==> config.mk <==
export PLATFORM = ihp-sg13g2
export DESIGN_NAME = muldiv_unit_flat
export DESIGN_NICKNAME = d
export VERILOG_FILES = /design/src/rtl/muldiv_if.sv /design/src/rtl/muldiv_unit.sv /design/src/flat_wrapper.sv
export SDC_FILE = /design/constraint.sdc
export NUM_CORES = 1
export LEC_CHECK = 0
export ABC_AREA = 1
export ABC_CLOCK_PERIOD_IN_PS = 3510
export BUFFER_PORTS_ARGS = -buffer_cell sg13g2_buf_2
export CORE_MARGIN = 35
export CORE_UTILIZATION = 52
export CTS_CLUSTER_DIAMETER = 30
export DETAILED_ROUTE_END_ITERATION = 8
export PLACE_DENSITY = 0.81
export SYNTH_ARGS = -nofsm -noshare
export SYNTH_HDL_FRONTEND = slang
export SYNTH_SLANG_ARGS = --single-unit
==> constraint.sdc <==
create_clock -name clk -period 3.51 [get_ports clk]
set_input_delay 0 -clock clk [delete_from_list [all_inputs] [get_ports clk]]
set_output_delay 0 -clock clk [all_outputs]
set_load 0.02 [all_outputs]
==> src/rtl/muldiv_if.sv <==
// Request/response bundle between the pipeline and the multicycle MULTU/DIVU unit.
// The pipeline side (master) issues requests and reads HI/LO; the unit (slave) answers.
interface muldiv_if #(
  parameter int WIDTH = 32
);
  logic [3:0]       alu_ctrl;
  logic             start;
  logic [WIDTH-1:0] a;
  logic [WIDTH-1:0] b;
  logic             busy;
  logic             done;
  logic             stall;
  logic [WIDTH-1:0] hi;
  logic [WIDTH-1:0] lo;
  logic [WIDTH-1:0] result;

  modport master (
    output alu_ctrl, start, a, b,
    input  busy, done, stall, hi, lo, result
  );

  modport slave (
    input  alu_ctrl, start, a, b,
    output busy, done, stall, hi, lo, result
  );
endinterface

==> src/rtl/muldiv_unit.sv <==
// Multicycle unsigned multiply (radix-2 shift-add) and restoring divide with HI/LO registers.
// One bit per cycle, WIDTH cycles per operation; HI/LO are only written on completion.
module muldiv_unit #(
  parameter int WIDTH = 32
) (
  input  logic     clk,
  input  logic     rst,
  muldiv_if.slave  bus
);

  localparam logic [3:0] OP_MULTU = 4'd7;
  localparam logic [3:0] OP_DIVU  = 4'd8;
  localparam logic [3:0] OP_MFHI  = 4'd9;
  localparam logic [3:0] OP_MFLO  = 4'd10;
  localparam int         CNT_W    = $clog2(WIDTH) + 1;

  typedef enum logic [1:0] {
    S_IDLE,
    S_MUL,
    S_DIV,
    S_DONE
  } state_t;

  state_t               r_state;
  state_t               w_next;
  logic [CNT_W-1:0]     r_cnt;
  logic [WIDTH-1:0]     r_opd;
  logic [2*WIDTH-1:0]   r_acc;
  logic [WIDTH-1:0]     r_hi;
  logic [WIDTH-1:0]     r_lo;

  logic                 w_ready;
  logic                 w_start_mul;
  logic                 w_start_div;
  logic                 w_busy;
  logic                 w_last;
  logic [WIDTH:0]       w_mul_sum;
  logic [2*WIDTH-1:0]   w_mul_acc;
  logic [WIDTH:0]       w_div_part;
  logic                 w_div_ge;
  logic [WIDTH-1:0]     w_div_diff;
  logic [WIDTH-1:0]     w_div_rem;
  logic [2*WIDTH-1:0]   w_div_acc;
  logic [2*WIDTH-1:0]   w_acc_next;

  assign w_ready     = (r_state == S_IDLE) || (r_state == S_DONE);
  assign w_start_mul = w_ready && bus.start && (bus.alu_ctrl == OP_MULTU);
  assign w_start_div = w_ready && bus.start && (bus.alu_ctrl == OP_DIVU);
  assign w_busy      = (r_state == S_MUL) || (r_state == S_DIV);
  assign w_last      = (r_cnt == CNT_W'(WIDTH - 1));

  // Multiply: acc = {partial product, remaining multiplier bits}; the multiplier LSB
  // gates the add into the upper half, then the whole thing shifts right one place.
  assign w_mul_sum = {1'b0, r_acc[2*WIDTH-1:WIDTH]} + (r_acc[0] ? {1'b0, r_opd} : '0);
  assign w_mul_acc = {w_mul_sum, r_acc[WIDTH-1:1]};

  // Divide: acc = {remainder, dividend/quotient}; a zero divisor always "fits", which
  // naturally yields an all-ones quotient and the dividend as remainder.
  assign w_div_part = r_acc[2*WIDTH-1:WIDTH-1];
  assign w_div_ge   = (w_div_part >= {1'b0, r_opd});
  assign w_div_diff = WIDTH'(w_div_part - {1'b0, r_opd});
  assign w_div_rem  = w_div_ge ? w_div_diff : w_div_part[WIDTH-1:0];
  assign w_div_acc  = {w_div_rem, r_acc[WIDTH-2:0], w_div_ge};

  assign w_acc_next = (r_state == S_MUL) ? w_mul_acc : w_div_acc;

  always_ff @(posedge clk or posedge rst) begin
    if (rst) r_state <= S_IDLE;
    else     r_state <= w_next;
  end

  always_comb begin
    w_next = r_state;
    case (r_state)
      S_IDLE, S_DONE: begin
        if (w_start_mul)      w_next = S_MUL;
        else if (w_start_div) w_next = S_DIV;
        else                  w_next = S_IDLE;
      end
      S_MUL, S_DIV: begin
        if (w_last) w_next = S_DONE;
      end
      default: w_next = S_IDLE;
    endcase
  end

  always_ff @(posedge clk or posedge rst) begin
    if (rst) begin
      r_cnt <= '0;
      r_opd <= '0;
      r_acc <= '0;
      r_hi  <= '0;
      r_lo  <= '0;
    end else if (w_start_mul || w_start_div) begin
      r_cnt <= '0;
      r_opd <= w_start_mul ? bus.a : bus.b;
      r_acc <= {{WIDTH{1'b0}}, (w_start_mul ? bus.b : bus.a)};
    end else if (w_busy) begin
      r_cnt <= r_cnt + 1'b1;
      r_acc <= w_acc_next;
      if (w_last) begin
        r_hi <= w_acc_next[2*WIDTH-1:WIDTH];
        r_lo <= w_acc_next[WIDTH-1:0];
      end
    end
  end

  assign bus.busy   = w_busy;
  assign bus.done   = (r_state == S_DONE);
  assign bus.hi     = r_hi;
  assign bus.lo     = r_lo;
  assign bus.stall  = w_busy && ((bus.alu_ctrl == OP_MULTU) || (bus.alu_ctrl == OP_DIVU) ||
                                 (bus.alu_ctrl == OP_MFHI)  || (bus.alu_ctrl == OP_MFLO));
  assign bus.result = (bus.alu_ctrl == OP_MFHI) ? r_hi :
                      (bus.alu_ctrl == OP_MFLO) ? r_lo : '0;

endmodule

==> src/flat_wrapper.sv <==
// flat-port wrapper written by rule: the top's interface ports become plain ports
module muldiv_unit_flat 
#(
  parameter int WIDTH = 32
)
  (clk, rst, bus_alu_ctrl, bus_start, bus_a, bus_b, bus_busy, bus_done, bus_stall, bus_hi, bus_lo, bus_result);
  muldiv_if #(.WIDTH(WIDTH)) bus_i ();
  input  logic clk;
  input  logic rst;
  input wire logic [$bits(bus_i.alu_ctrl)-1:0] bus_alu_ctrl;
  input wire logic [$bits(bus_i.start)-1:0] bus_start;
  input wire logic [$bits(bus_i.a)-1:0] bus_a;
  input wire logic [$bits(bus_i.b)-1:0] bus_b;
  output wire logic [$bits(bus_i.busy)-1:0] bus_busy;
  output wire logic [$bits(bus_i.done)-1:0] bus_done;
  output wire logic [$bits(bus_i.stall)-1:0] bus_stall;
  output wire logic [$bits(bus_i.hi)-1:0] bus_hi;
  output wire logic [$bits(bus_i.lo)-1:0] bus_lo;
  output wire logic [$bits(bus_i.result)-1:0] bus_result;
  assign bus_i.alu_ctrl = bus_alu_ctrl;
  assign bus_i.start = bus_start;
  assign bus_i.a = bus_a;
  assign bus_i.b = bus_b;
  assign bus_busy = bus_i.busy;
  assign bus_done = bus_i.done;
  assign bus_stall = bus_i.stall;
  assign bus_hi = bus_i.hi;
  assign bus_lo = bus_i.lo;
  assign bus_result = bus_i.result;
  muldiv_unit #(.WIDTH(WIDTH)) u_core (.clk(clk), .rst(rst), .bus(bus_i));
endmodule
* Word level (Yosys, flattened, before mapping)
Cells that the tools add are included.
** Storage, ports and cells
- Word-level logic and storage cells :: 50
- Output and inout bits :: 99
- Latch bits :: 0
- Memory bits (read-only) :: 0
- Flip-flop bits (word level) :: 168
- RAM bits :: 0
- Input bits :: 71
- Memories kept :: 0
** Operators by class
- Equal/unequal tests :: 9
- Reductions and logical operators :: 15
- $add $sub $neg :: 3
- $lt $le $gt $ge :: 1
- Multiply operators :: 0
- Multiplexer cells :: 15
- Shifts and indexed selects :: 0
- Div/mod/pow operators :: 0
- Bitwise operators :: 1
** Operator list (number)
- two-way mux 32 bit :: 6
- two-way mux 64 bit :: 3
- adder 32 x 32 -> 33 bit :: 1
- >= comparator 33 x 32 -> 1 bit :: 1
- subtractor 32 bit :: 1
- == test 4 bit (second input constant) :: 3
- two-way mux 6 bit :: 2
- adder 6 x 1 -> 6 bit (second input constant) :: 1
- == test 6 x 5 -> 1 bit (second input constant) :: 1
- logical OR 1 bit :: 6
- two-way mux 2 bit :: 3
- == test 2 bit (second input constant) :: 2
- == test 4 x 3 -> 1 bit (second input constant) :: 1
- logical AND 1 bit :: 4
- case mux 2 bit (2 select lines) :: 1
- OR reduction 2 bit :: 2
- AND reduction 3 bit :: 1
- == test 2 x 1 -> 1 bit (second input constant) :: 1
- zero test 2 bit :: 1
- inequality test 2 x 1 -> 1 bit (second input constant) :: 1
- nonzero test 2 bit :: 1
- NOT 1 bit :: 1

* Longest topological paths before layout
Gate-level depths: netlist (run 1).
- Word-level depth :: 7
- Mapped depth :: 40
- Mapped depth without buffers :: 39

* Worst setup path before layout (run 1)
No wires, ideal clock.
- Path kind :: flip-flop to flip-flop
- Start point :: register u_core.r_opd[0]
- End point :: register u_core.r_acc[32]
- Arrival :: 2.603 ns
- Library setup time :: 0.118 ns
- Clock period less this slack :: 2.720 ns
- Buffers on the path :: 1
- Setup slack :: 0.790 ns
- Cell stages (with the launch flop) :: 41
- Required time :: 3.392 ns
- Path through :: dfrbpq_1 > inv_4 > nor2_2 > o21ai_1 > nand2_2 > nand2_2 > nand2_2 > nand2_2 > nand3_1 > nand2_2 > nand3_1 > nand2_2 > nand3_1 > nand2_2 > nand3_1 > nand2_2 > nand3_1 > nand2_2 > [... 5 more ...] > nand2_2 > nand2_2 > nand2_2 > nand3_1 > nand2_2 > nand2_2 > nand2_2 > nand2_2 > nand2_2 > nand2_2 > nand2_2 > buf_8 > nand2_2 > nand2_1 > nand3_1 > nand2_2 > nand2_1 > nand2_1
** On the way
- Cells in the longest elaborated chain, start to end :: 5
- Elaborated cells between the ends (all ways) :: 8
- Classes of those cells :: 2 x add/sub; 1 x order compare; 5 x mux
** Ends and longest elaborated chain
- start, declared :: RTL line muldiv_unit.sv:27 : logic [WIDTH-1:0] r_opd;
- start signal, assigned :: RTL line muldiv_unit.sv:96 : r_opd <= w_start_mul ? bus.a : bus.b;
- subtractor 32 bit, or another cell as far along :: RTL line muldiv_unit.sv:61 : assign w_div_diff = WIDTH'(w_div_part - {1'b0, r_opd});
- two-way mux 32 bit or adder 32 x 32 -> 33 bit (tied branches) :: RTL line muldiv_unit.sv:62, muldiv_unit.sv:54
- two-way mux 64 bit (*) :: RTL line muldiv_unit.sv:65 : assign w_acc_next = (r_state == S_MUL) ? w_mul_acc : w_div_acc;
- two-way mux 64 bit (*) :: RTL line muldiv_unit.sv:98 : end else if (w_busy) begin
- two-way mux 64 bit (*) :: RTL line muldiv_unit.sv:94 : end else if (w_start_mul || w_start_div) begin
- end signal, assigned :: RTL line muldiv_unit.sv:97 : r_acc <= {{WIDTH{1'b0}}, (w_start_mul ? bus.b : bus.a)};
- end signal, assigned :: RTL line muldiv_unit.sv:100 : r_acc <= w_acc_next;
- end, declared :: RTL line muldiv_unit.sv:28 : logic [2*WIDTH-1:0] r_acc;
Every way passes the cells marked *; elsewhere a longest branch is shown, timed or not. The select of a mux whose other input is x is not followed.
A chain may end at the register's enable or synchronous reset.

* Worst setup path in the final report (run 1)
- Start point :: register u_core.r_opd[0]
- End point :: register u_core.r_acc[35]
Same word-level chain as after synthesis.

==> impl_metrics.tcl, run 1 <==
set metrics [dict create \
    synth_cells 1704 \
    fmax_mhz 303 \
    cts_tree "done" \
    ys_types 33 \
    antenna_found_initial 0 \
    p_comb_frac 0.478 \
    syn_area_mm2 0.0215 \
    dr_wl_metal3_um 25200 \
    core-area_mm2 0.0407 \
    initial_core_util 0.528 \
    status "finished with violations" \
    p_int_mw 7.56 \
    arrival_ns 3.56 \
    cts_buffer_depth 3 \
    taps 0 \
    cp_top_family "simple AND/OR/NAND/NOR gates" \
    gp_congestion 0.585 \
    viasPerCell 6.40 \
    hold_viol_final 0 \
    wl_metal2_um 28600 \
    cts.clk_slew.worst_paths_ns 0.03 \
    peakVddDrop_uv 7580 \
    grt_pass1_vias 12548 \
    setup_viol 0 \
    syn2layout_area_growth_pct 21.0 \
    grt_usage 0.103 \
    placed_area_mm2 0.0229 \
    worst_path_max_delay_cell "dfrbpq_1" \
    ios 170 \
    yosysSeqAreaShare 0.383 \
    diodes 0 \
    slew_headroom 0.756 \
    endpoint_kind "flop" \
    p_clk_frac 0.161 \
    p_sw_frac 0.398 \
    violations "max-fanout violations" \
    power_density_mw_per_mm2 483 \
    dp_hpwl_um 46000 \
    synth_flop_cell "dfrbpq_1" \
    worst_slew_pin_slew_ns 0.611 \
    drv_cap 0 \
    syn_nets 1775 \
    drc_errors 0 \
    period_needed_ns 3.30 \
    slowest_delay_ns 0.24 \
    crit_path_start_kind "flop" \
    die_w_um 273 \
    critPathKind "reg2reg" \
    pwr-share-seq 0.361 \
    drv_fanout 1 \
    grt.overflow.total 0 \
    avgSynthCellArea_um2 12.6 \
    ys_ff_latch 168 \
    grt_pass1_wl_um 88800 \
    cp_common_cell "nand2_2" \
    power_mw 12.5 \
    die_y_um 273 \
    dr.pass1.iters 5 \
    num_rows 53 \
    crit_buf_inv 3 \
    fin_setup_tns_ns 0 \
    hold_class "in2reg" \
    routed_wl_um 59600 \
    ant_nets 0 \
    power.switching_mw 4.99 \
    drtIter0Drc 1132 \
    fin_skew_ns 0.00804 \
    stdcell_area_mm2 0.0260 \
    crit_fanout 8 \
    wl_metal4_um 5790 \
    h-tree-depth 5 \
    final_nets 2139 \
    drive_above_1_share 0.161 \
    yosys_warnings 1 \
    period_share 0.941 \
    cts_buffers 49 \
    vias 13273 \
    final_max_slew_viol_count 0 \
    cts.sinks 168 \
    fillers 2035 \
    grt_max_degree 17 \
    die-area_mm2 0.0746 \
    rsz0062_at_grt "yes" \
    required_ns 3.77 \
    routedWlPerCell_um 28.8 \
    p_leak_nw 1110 \
    portBuffers 169 \
    insertion_delay_ns 0.37 \
    root_buffer "buf_8" \
]
==> final cells by class <==
| class | instances | area [um^2] | area share |
|---|---|---|---|
| timing repair buffer | 406 | 4080 | 0.157 |
| sequential | 168 | 8230 | 0.317 |
| clock buffer | 49 | 1500 | 0.0579 |
| inverter | 219 | 1230 | 0.0472 |
| multi-input combinational | 1224 | 10900 | 0.419 |
| clock inverter | 8 | 43.5 | 0.00168 |
==> cell families after synthesis <==
kind of cell,Yosys count,synth area share
compound gates,410,0.180
xor+xnor,38,0.0257
buf+inv,312,0.110
flops,168,0.383
mux,9,0.00761
simple gates,767,0.292
==> worst min-delay path: cells and delay by family <==
kind,cells,cell delay (ns)
buf+inv,2,0.12
compound gates,2,0.07
simple gates,1,0.06
mux,1,0.10
==> path summary, 6_finish.rpt <==
| kind | to | depth (start not counted) | slack, ns | from |
|---|---|---|---|---|
| min | u_core.r_acc[18] | 6 | 0.02 | bus_b[18] |
| min in group asynchronous | u_core.bus.lo[0] | 3 | 0.32 | rst |
| max reg2reg | u_core.r_acc[35] | 39 | 0.21 | u_core.r_opd[0] |
| max in group asynchronous | u_core.r_opd[28] | 7 | 2.11 | rst |
| min reg2reg | u_core.bus.hi[17] | 2 | 0.30 | u_core.bus.hi[17] |
| max | u_core.r_acc[35] | 39 | 0.21 | u_core.r_opd[0] |
==> placed cells by master, fill, tap and decap left out, drive strengths merged <==
cell type and count:
nand2 424, buf 367, inv 227, o21ai 212, dfrbpq 168, nor2 163, a21oi 152, dlygate4sd3 88
nand3 62, nand2b 36, nor3 34, a22oi 29, nor2b 28, xnor2 26, a221oi 16, nand3b 14
xor2 12, mux2 9, and2 3, nand4 2, a21o 1, nor4 1
==> Yosys cell counts (2+ instances only) <==
cell | count | area share
nand2_1 | 350 | 0.12
o21ai_1 | 212 | 0.090
inv_1 | 208 | 0.053
dfrbpq_1 | 168 | 0.38
nor2_1 | 153 | 0.052
a21oi_1 | 150 | 0.063
nand2_2 | 74 | 0.038
nand3_1 | 62 | 0.026
buf_1 | 60 | 0.020
nand2b_1 | 33 | 0.014
nor3_1 | 33 | 0.014
a22oi_1 | 29 | 0.015
nor2b_1 | 28 | 0.012
xnor2_1 | 26 | 0.018
buf_8 | 24 | 0.026
a221oi_1 | 16 | 0.011
nand3b_1 | 14 | 0.0083
xor2_1 | 12 | 0.0081
nor2_2 | 10 | 0.0051
inv_2 | 9 | 0.0030
mux2_1 | 9 | 0.0076
buf_2 | 4 | 0.0017
buf_4 | 4 | 0.0027
and2_1 | 3 | 0.0013
nand2b_2 | 3 | 0.0020
a21oi_2 | 2 | 0.0014
nand4_1 | 2 | 0.0010
==> through the flow <==
stage | util | hold slack, ns | std cells | setup WS, ns
2_1_floorplan | - | 0.106 | 1704 | 0.446
3_3_place_gp | 0.563 | 0.188 | 1925 | 0.346
3_5_place_dp | 0.563 | 0.186 | 1925 | 0.228
4_1_cts | 0.637 | 0.000367 | 2070 | 0.150
5_1_grt | 0.638 | 0.0305 | 2074 | -0.0778
6_report | 0.638 | 0.0214 | 2074 | 0.207
==> power groups by stage <==
stage	Clock, mW	Sequential, mW	Combinational [mW]
2_1_floorplan	0	4.49	4.23
3_3_place_gp	0	4.51	5.44
3_5_place_dp	0	4.52	5.58
4_1_cts	2.01	4.51	5.82
5_1_grt	2.11	4.60	6.58
6_report	2.03	4.52	5.99
==> what timing repair did <==
item,in CTS,in global routing
hold endpoints to repair,64,0
setup buffers,0,4
setup endpoints to repair,0,56
gates resized for setup,0,11
hold buffers,88,0
==> layer usage <==
metal | GRT usage | vias to the layer above | share of wire
Metal5 | 0 | - | 0.0011
Metal4 | 0.00968 | 9 | 0.097
Metal3 | 0.155 | 779 | 0.42
Metal2 | 0.259 | 6126 | 0.48
Metal1 | - | 6359 | -
==> flip-flops by register name, summed over array words and instances, names as in the netlist <==
signal,count
u_core.bus.hi,32
u_core.r_opd,32
u_core.r_acc,64
u_core.bus.lo,32
u_core.r_cnt,6
u_core.r_state,2
Note: power is estimated with default switching activity, not from simulation.
==> inputs of run 2 (changes only) <==
ABC_CLOCK_PERIOD_IN_PS = 3100   (was 3510)
REMOVE_ABC_BUFFERS = 1   (was default)
clock period = 3.1 ns   (was 3.51 ns; I/O delays follow)
==> impl_metrics.tcl, run 2 (same netlist as run 1, synthesis figures left out) <==
set metrics [dict create \
    top_layer_used "Metal5" \
    critPathKind "reg2reg" \
    drv_fanout 1 \
    r2r_slack_ns -0.35 \
    ios 170 \
    final_nets 2269 \
    ant_nets 0 \
    arrival_ns 3.70 \
    p_clk_frac 0.150 \
    crit_start "u_core.r_opd[2]" \
    drc_errors 0 \
    taps 0 \
    grt.overflow.total 0 \
    antenna_found_initial 0 \
    initial_core_util 0.528 \
    layout_common_cells "316 x nand2_1, 251 x buf_1, 216 x inv_1" \
    setup_viol 66 \
    gp_congestion 0.582 \
    portBuffers 169 \
    worst_path_max_delay_cell "dfrbpq_2" \
    power.switching_mw 6.05 \
    placed_area_mm2 0.0232 \
    drive_above_1_share 0.180 \
    grt_usage 0.102 \
    multi_input_area_mm2 0.0111 \
    fmax_mhz 290 \
    pwr-share-seq 0.333 \
    cts_buffers 49 \
    period_share 1.11 \
    p_leak_nw 1060 \
    die-area_mm2 0.0746 \
    cp-endpoint "u_core.r_acc[34]" \
    p_comb_frac 0.517 \
    mostFrequentLayoutCell "nand2_1" \
    num_rows 53 \
    fillers 1902 \
    cts_tree "done" \
    grt_pass1_wl_um 88500 \
    endpoint_kind "flop" \
    dr.pass1.iters 5 \
    rsz0062_at_grt "yes" \
    r2r-start "u_core.r_opd[2]" \
    power_density_mw_per_mm2 557 \
    die_w_um 273 \
    cts.clk_slew.worst_paths_ns 0.03 \
    setup_slack_ns -0.352 \
    holdWs_ns 0.00906 \
    wl_metal2_um 28900 \
    hold_class "in2async" \
    h-tree-depth 5 \
    grt_max_degree 17 \
    worst_slew_pin_slew_ns 0.420 \
    p_int_mw 9.28 \
    cts_buffer_depth 3 \
    crit_fanout 3 \
    rr_worst_depth 41 \
    routedWlPerCell_um 27.8 \
    dr_wl_metal3_um 26200 \
    vias 13980 \
    largest_reg_flops 64 \
    insertion_delay_ns 0.39 \
    status "finished with violations" \
    root_buffer "buf_8" \
    p_sw_frac 0.395 \
    grt_pass1_vias 12924 \
    fin_skew_ns 0.0215 \
    routed_wl_um 61300 \
    cp_common_cell "buf_1" \
    slew_headroom 0.832 \
    power_mw 15.3 \
    regMostFlops "u_core.r_acc" \
    syn2layout_area_growth_pct 28.1 \
    r2r-end "u_core.r_acc[34]" \
    final_max_slew_viol_count 0 \
    core-area_mm2 0.0407 \
    drtIter0Drc 1069 \
    cts.sinks 168 \
    diodes 0 \
    violations "max-fanout violations, negative setup slack" \
    viasPerCell 6.34 \
    period_needed_ns 3.45 \
    wl_metal4_um 6180 \
    required_ns 3.35 \
    slowest_delay_ns 0.20 \
    hold_viol_final 0 \
    seqCellArea_mm2 0.00824 \
    crit_path_start_kind "flop" \
    stdcell_area_mm2 0.0275 \
    peakVddDrop_uv 14100 \
    drv_cap 0 \
    die_y_um 273 \
    dp_hpwl_um 43900 \
]
-- run 2: what timing repair did --
action	4_1_cts	5_1_grt
hold buffers	91	2
pin swaps	4	22
setup endpoints to repair	56	66
hold endpoints to repair	64	2
setup buffers	37	82
resized for setup	3	68
-- run 2: worst min path at each step --
stage	end	slack, ns	cells after the start
6_report	u_core.r_opd[27]	0.009	2
5_1_grt	u_core.r_opd[25]	0.02	2
4_1_cts	u_core.r_acc[17]	0.002	6
3_5_place_dp	u_core.r_opd[28]	0.19	3
3_3_place_gp	u_core.r_acc[30]	0.19	3
2_1_floorplan	u_core.r_acc[30]	0.11	2
-- run 2: metrics by stage --
step	util	setup TNS, ns	std cells	worst slack [ns]
finish	0.676	-11.28	2204	-0.352
floorplan	-	-285.10	1611	-3.49
global placement	0.570	0	1940	0.0832
CTS	0.651	0	2125	0.000401
detailed placement	0.570	-0.497	1940	-0.0529
global route	0.676	-27.65	2204	-0.527
-- run 2: final cells by class --
class / instances / share of cell area
Clock inverter: 8 / 0.00158
Multi-Input combinational cell: 1224 / 0.402
Inverter: 219 / 0.0446
Sequential cell: 168 / 0.300
Clock buffer: 49 / 0.0547
Timing Repair Buffer: 536 / 0.197
-- run 2: metal layers --
layer   GRT usage  vias to the layer above
Metal2      0.247                     6452
Metal4    0.00847                       22
Metal3      0.160                      891
Metal1          -                     6615
Metal5          0                        -
-- run 2: critical path: cells and delay by family (launching register included) --
family	cells	cell delay [ns]
and+or+nand+nor	3	0.21
xor gates and xnor gates	2	0.23
DFF	1	0.20
AOI/OAI and AO/OA	2	0.13
buffers and inverters	34	2.56
-- run 2: power groups by stage --
stage | clock (mW) | sequential (mW) | combinational, mW
after CTS | 2.29 | 5.07 | 6.84
after detailed placement | 0 | 5.07 | 6.50
after global routing | 2.41 | 5.18 | 8.65
final | 2.30 | 5.10 | 7.92
after floorplan | 0 | 5.13 | 4.42
after global placement | 0 | 5.06 | 6.32
==> inputs of run 3 (changes only) <==
==> constraint.sdc (replaced) <==
create_clock -name clk -period 3.1 [get_ports clk]
set_input_delay 0 -clock clk [delete_from_list [all_inputs] [get_ports clk]]
set_output_delay 0 -clock clk [all_outputs]
set_load 0.005 [all_outputs]
==> impl_metrics.tcl, run 3 (same netlist as run 1, synthesis figures left out) <==
set metrics [dict create \
    status "finished with violations" \
    violations "max-fanout violations, negative setup slack" \
    slew_headroom 0.829 \
    period_share 1.12 \
    wl_metal2_um 30100 \
    fmax_mhz 288 \
    cts_tree "done" \
    ant_nets 0 \
    grt_usage 0.102 \
    die_w_um 273 \
    holdWs_ns 0.0621 \
    routedWlPerCell_um 28.7 \
    routed_wl_um 64800 \
    slowest_delay_ns 0.20 \
    grt_util_metal4 0.00313 \
    root_buffer "buf_8" \
    ios 170 \
    drv_fanout 1 \
    regMostFlops "u_core.r_acc" \
    layout_common_cells "293 x buf_1, 282 x nand2_1, 213 x inv_1" \
    initial_core_util 0.528 \
    p_leak_nw 1040 \
    endpoint_kind "flop" \
    dr.pass1.iters 4 \
    antenna_found_initial 0 \
    place_ws_ns -0.00879 \
    final_cells 2259 \
    portBuffers 169 \
    metal3_usage 0.162 \
    period_needed_ns 3.47 \
    final_max_slew_viol_count 0 \
    cp_common_cell "buf_1" \
    grt.overflow.total 0 \
    die_y_um 273 \
    drtIter0Drc 1136 \
    use_metal2 0.254 \
    cts.sinks 168 \
    worst_slew_pin_slew_ns 0.428 \
    vias 14444 \
    worst_path_max_delay_cell "dfrbpq_2" \
    drc_errors 0 \
    core-area_mm2 0.0407 \
    busiest_layer "Metal2" \
    cts_buffers 49 \
    drive_above_1_share 0.199 \
    dr_wl_metal3_um 27200 \
    diodes 0 \
    setup_slack_ns -0.367 \
    crit_path_start_kind "flop" \
    taps 0 \
    grt_pass1_wl_um 89000 \
    cts_buffer_depth 3 \
    num_rows 53 \
    fin_skew_ns 0.00942 \
    hold_viol_final 0 \
    final_nets 2324 \
    grt_max_degree 17 \
    dp_hpwl_um 43700 \
    required_ns 3.36 \
    wl_metal4_um 7360 \
    power_density_mw_per_mm2 549 \
    die-area_mm2 0.0746 \
    cts.clk_slew.worst_paths_ns 0.03 \
    setup_viol 66 \
    arrival_ns 3.73 \
    grt_pass1_vias 12796 \
    peakVddDrop_uv 15900 \
    gp_congestion 0.580 \
    mostFrequentLayoutCell "buf_1" \
    power_mw 15.4 \
    crit_fanout 7 \
    insertion_delay_ns 0.38 \
    syn2layout_area_growth_pct 30.9 \
    hold_class "in2reg" \
    dp_cells 1939 \
    viasPerCell 6.39 \
    rsz0062_at_grt "yes" \
    largest_reg_flops 64 \
    drv_cap 0 \
    h-tree-depth 5 \
    fin_setup_tns_ns -14.04 \
    critPathKind "reg2reg" \
]
[run 3: cell count changes in the layout (fill, tap and decap cells not counted), moves of 5 or more]
| cell | delta |
|---|---|
| buf_2 | +7 |
| a21oi_1 | -5 |
| buf_1 | +42 |
| a21oi_2 | +5 |
| nand2_2 | +34 |
| nand2_1 | -34 |
| buf_8 | +10 |
[run 3: area by class of cell]
type / count / area, um^2
fillers: 1792 / 12600
multi-input cells: 1224 / 11200
flip-flops and latches: 168 / 8240
clock inverters: 8 / 43.5
inverters: 219 / 1240
repair buffers: 591 / 5840
clock buffers: 49 / 1500
[run 3: critical path: cells and delay by family (launching register included)]
kind	cells	cell delay, ns
AO/OA/AOI/OAI	1	0.09
buffers and inverters	34	2.52
flip-flops	1	0.20
AND/OR/NAND/NOR	8	0.52
[run 3: layer usage]
layer | vias up | part of all wire
Metal5 | - | 0.0023
Metal1 | 6712 | -
Metal3 | 1062 | 0.42
Metal4 | 19 | 0.11
Metal2 | 6651 | 0.46
[run 3: report_power, final]
part           internal (mW)  switching, mW
registers               4.48          0.632
logic                   3.33           4.68
clock network           1.54          0.762
[run 3: path summary, 6_finish.rpt]
kind                                           to  slack (ns)             from  cells past startpoint
worst min-delay path              u_core.r_acc[0]        0.06         bus_a[0]                      7
worst max-delay path             u_core.r_acc[34]       -0.37  u_core.r_acc[0]                     43
worst max register to register   u_core.r_acc[34]       -0.37  u_core.r_acc[0]                     43
worst min register to register    u_core.r_cnt[4]        0.30  u_core.r_cnt[4]                      2
max in group asynchronous        u_core.r_acc[10]        1.79              rst                      7
min in group asynchronous       u_core.bus.hi[31]        0.30              rst                      3
[run 3: what timing repair did]
action / 4_1_cts / 5_1_grt
endpoints found under the setup margin: 49 / 66
setup buffers: 58 / 123
pin swaps: 2 / 32
endpoints found under the hold margin: 64 / 1
hold buffers: 94 / 1
resized for setup: 3 / 131
[run 3: through the flow]
step / utilization / cell area [um^2]
global placement: 0.569 / 23100
CTS: 0.655 / 26600
floorplan: - / 20300
finish: 0.691 / 28100
detailed placement: 0.569 / 23100
global route: 0.691 / 28100
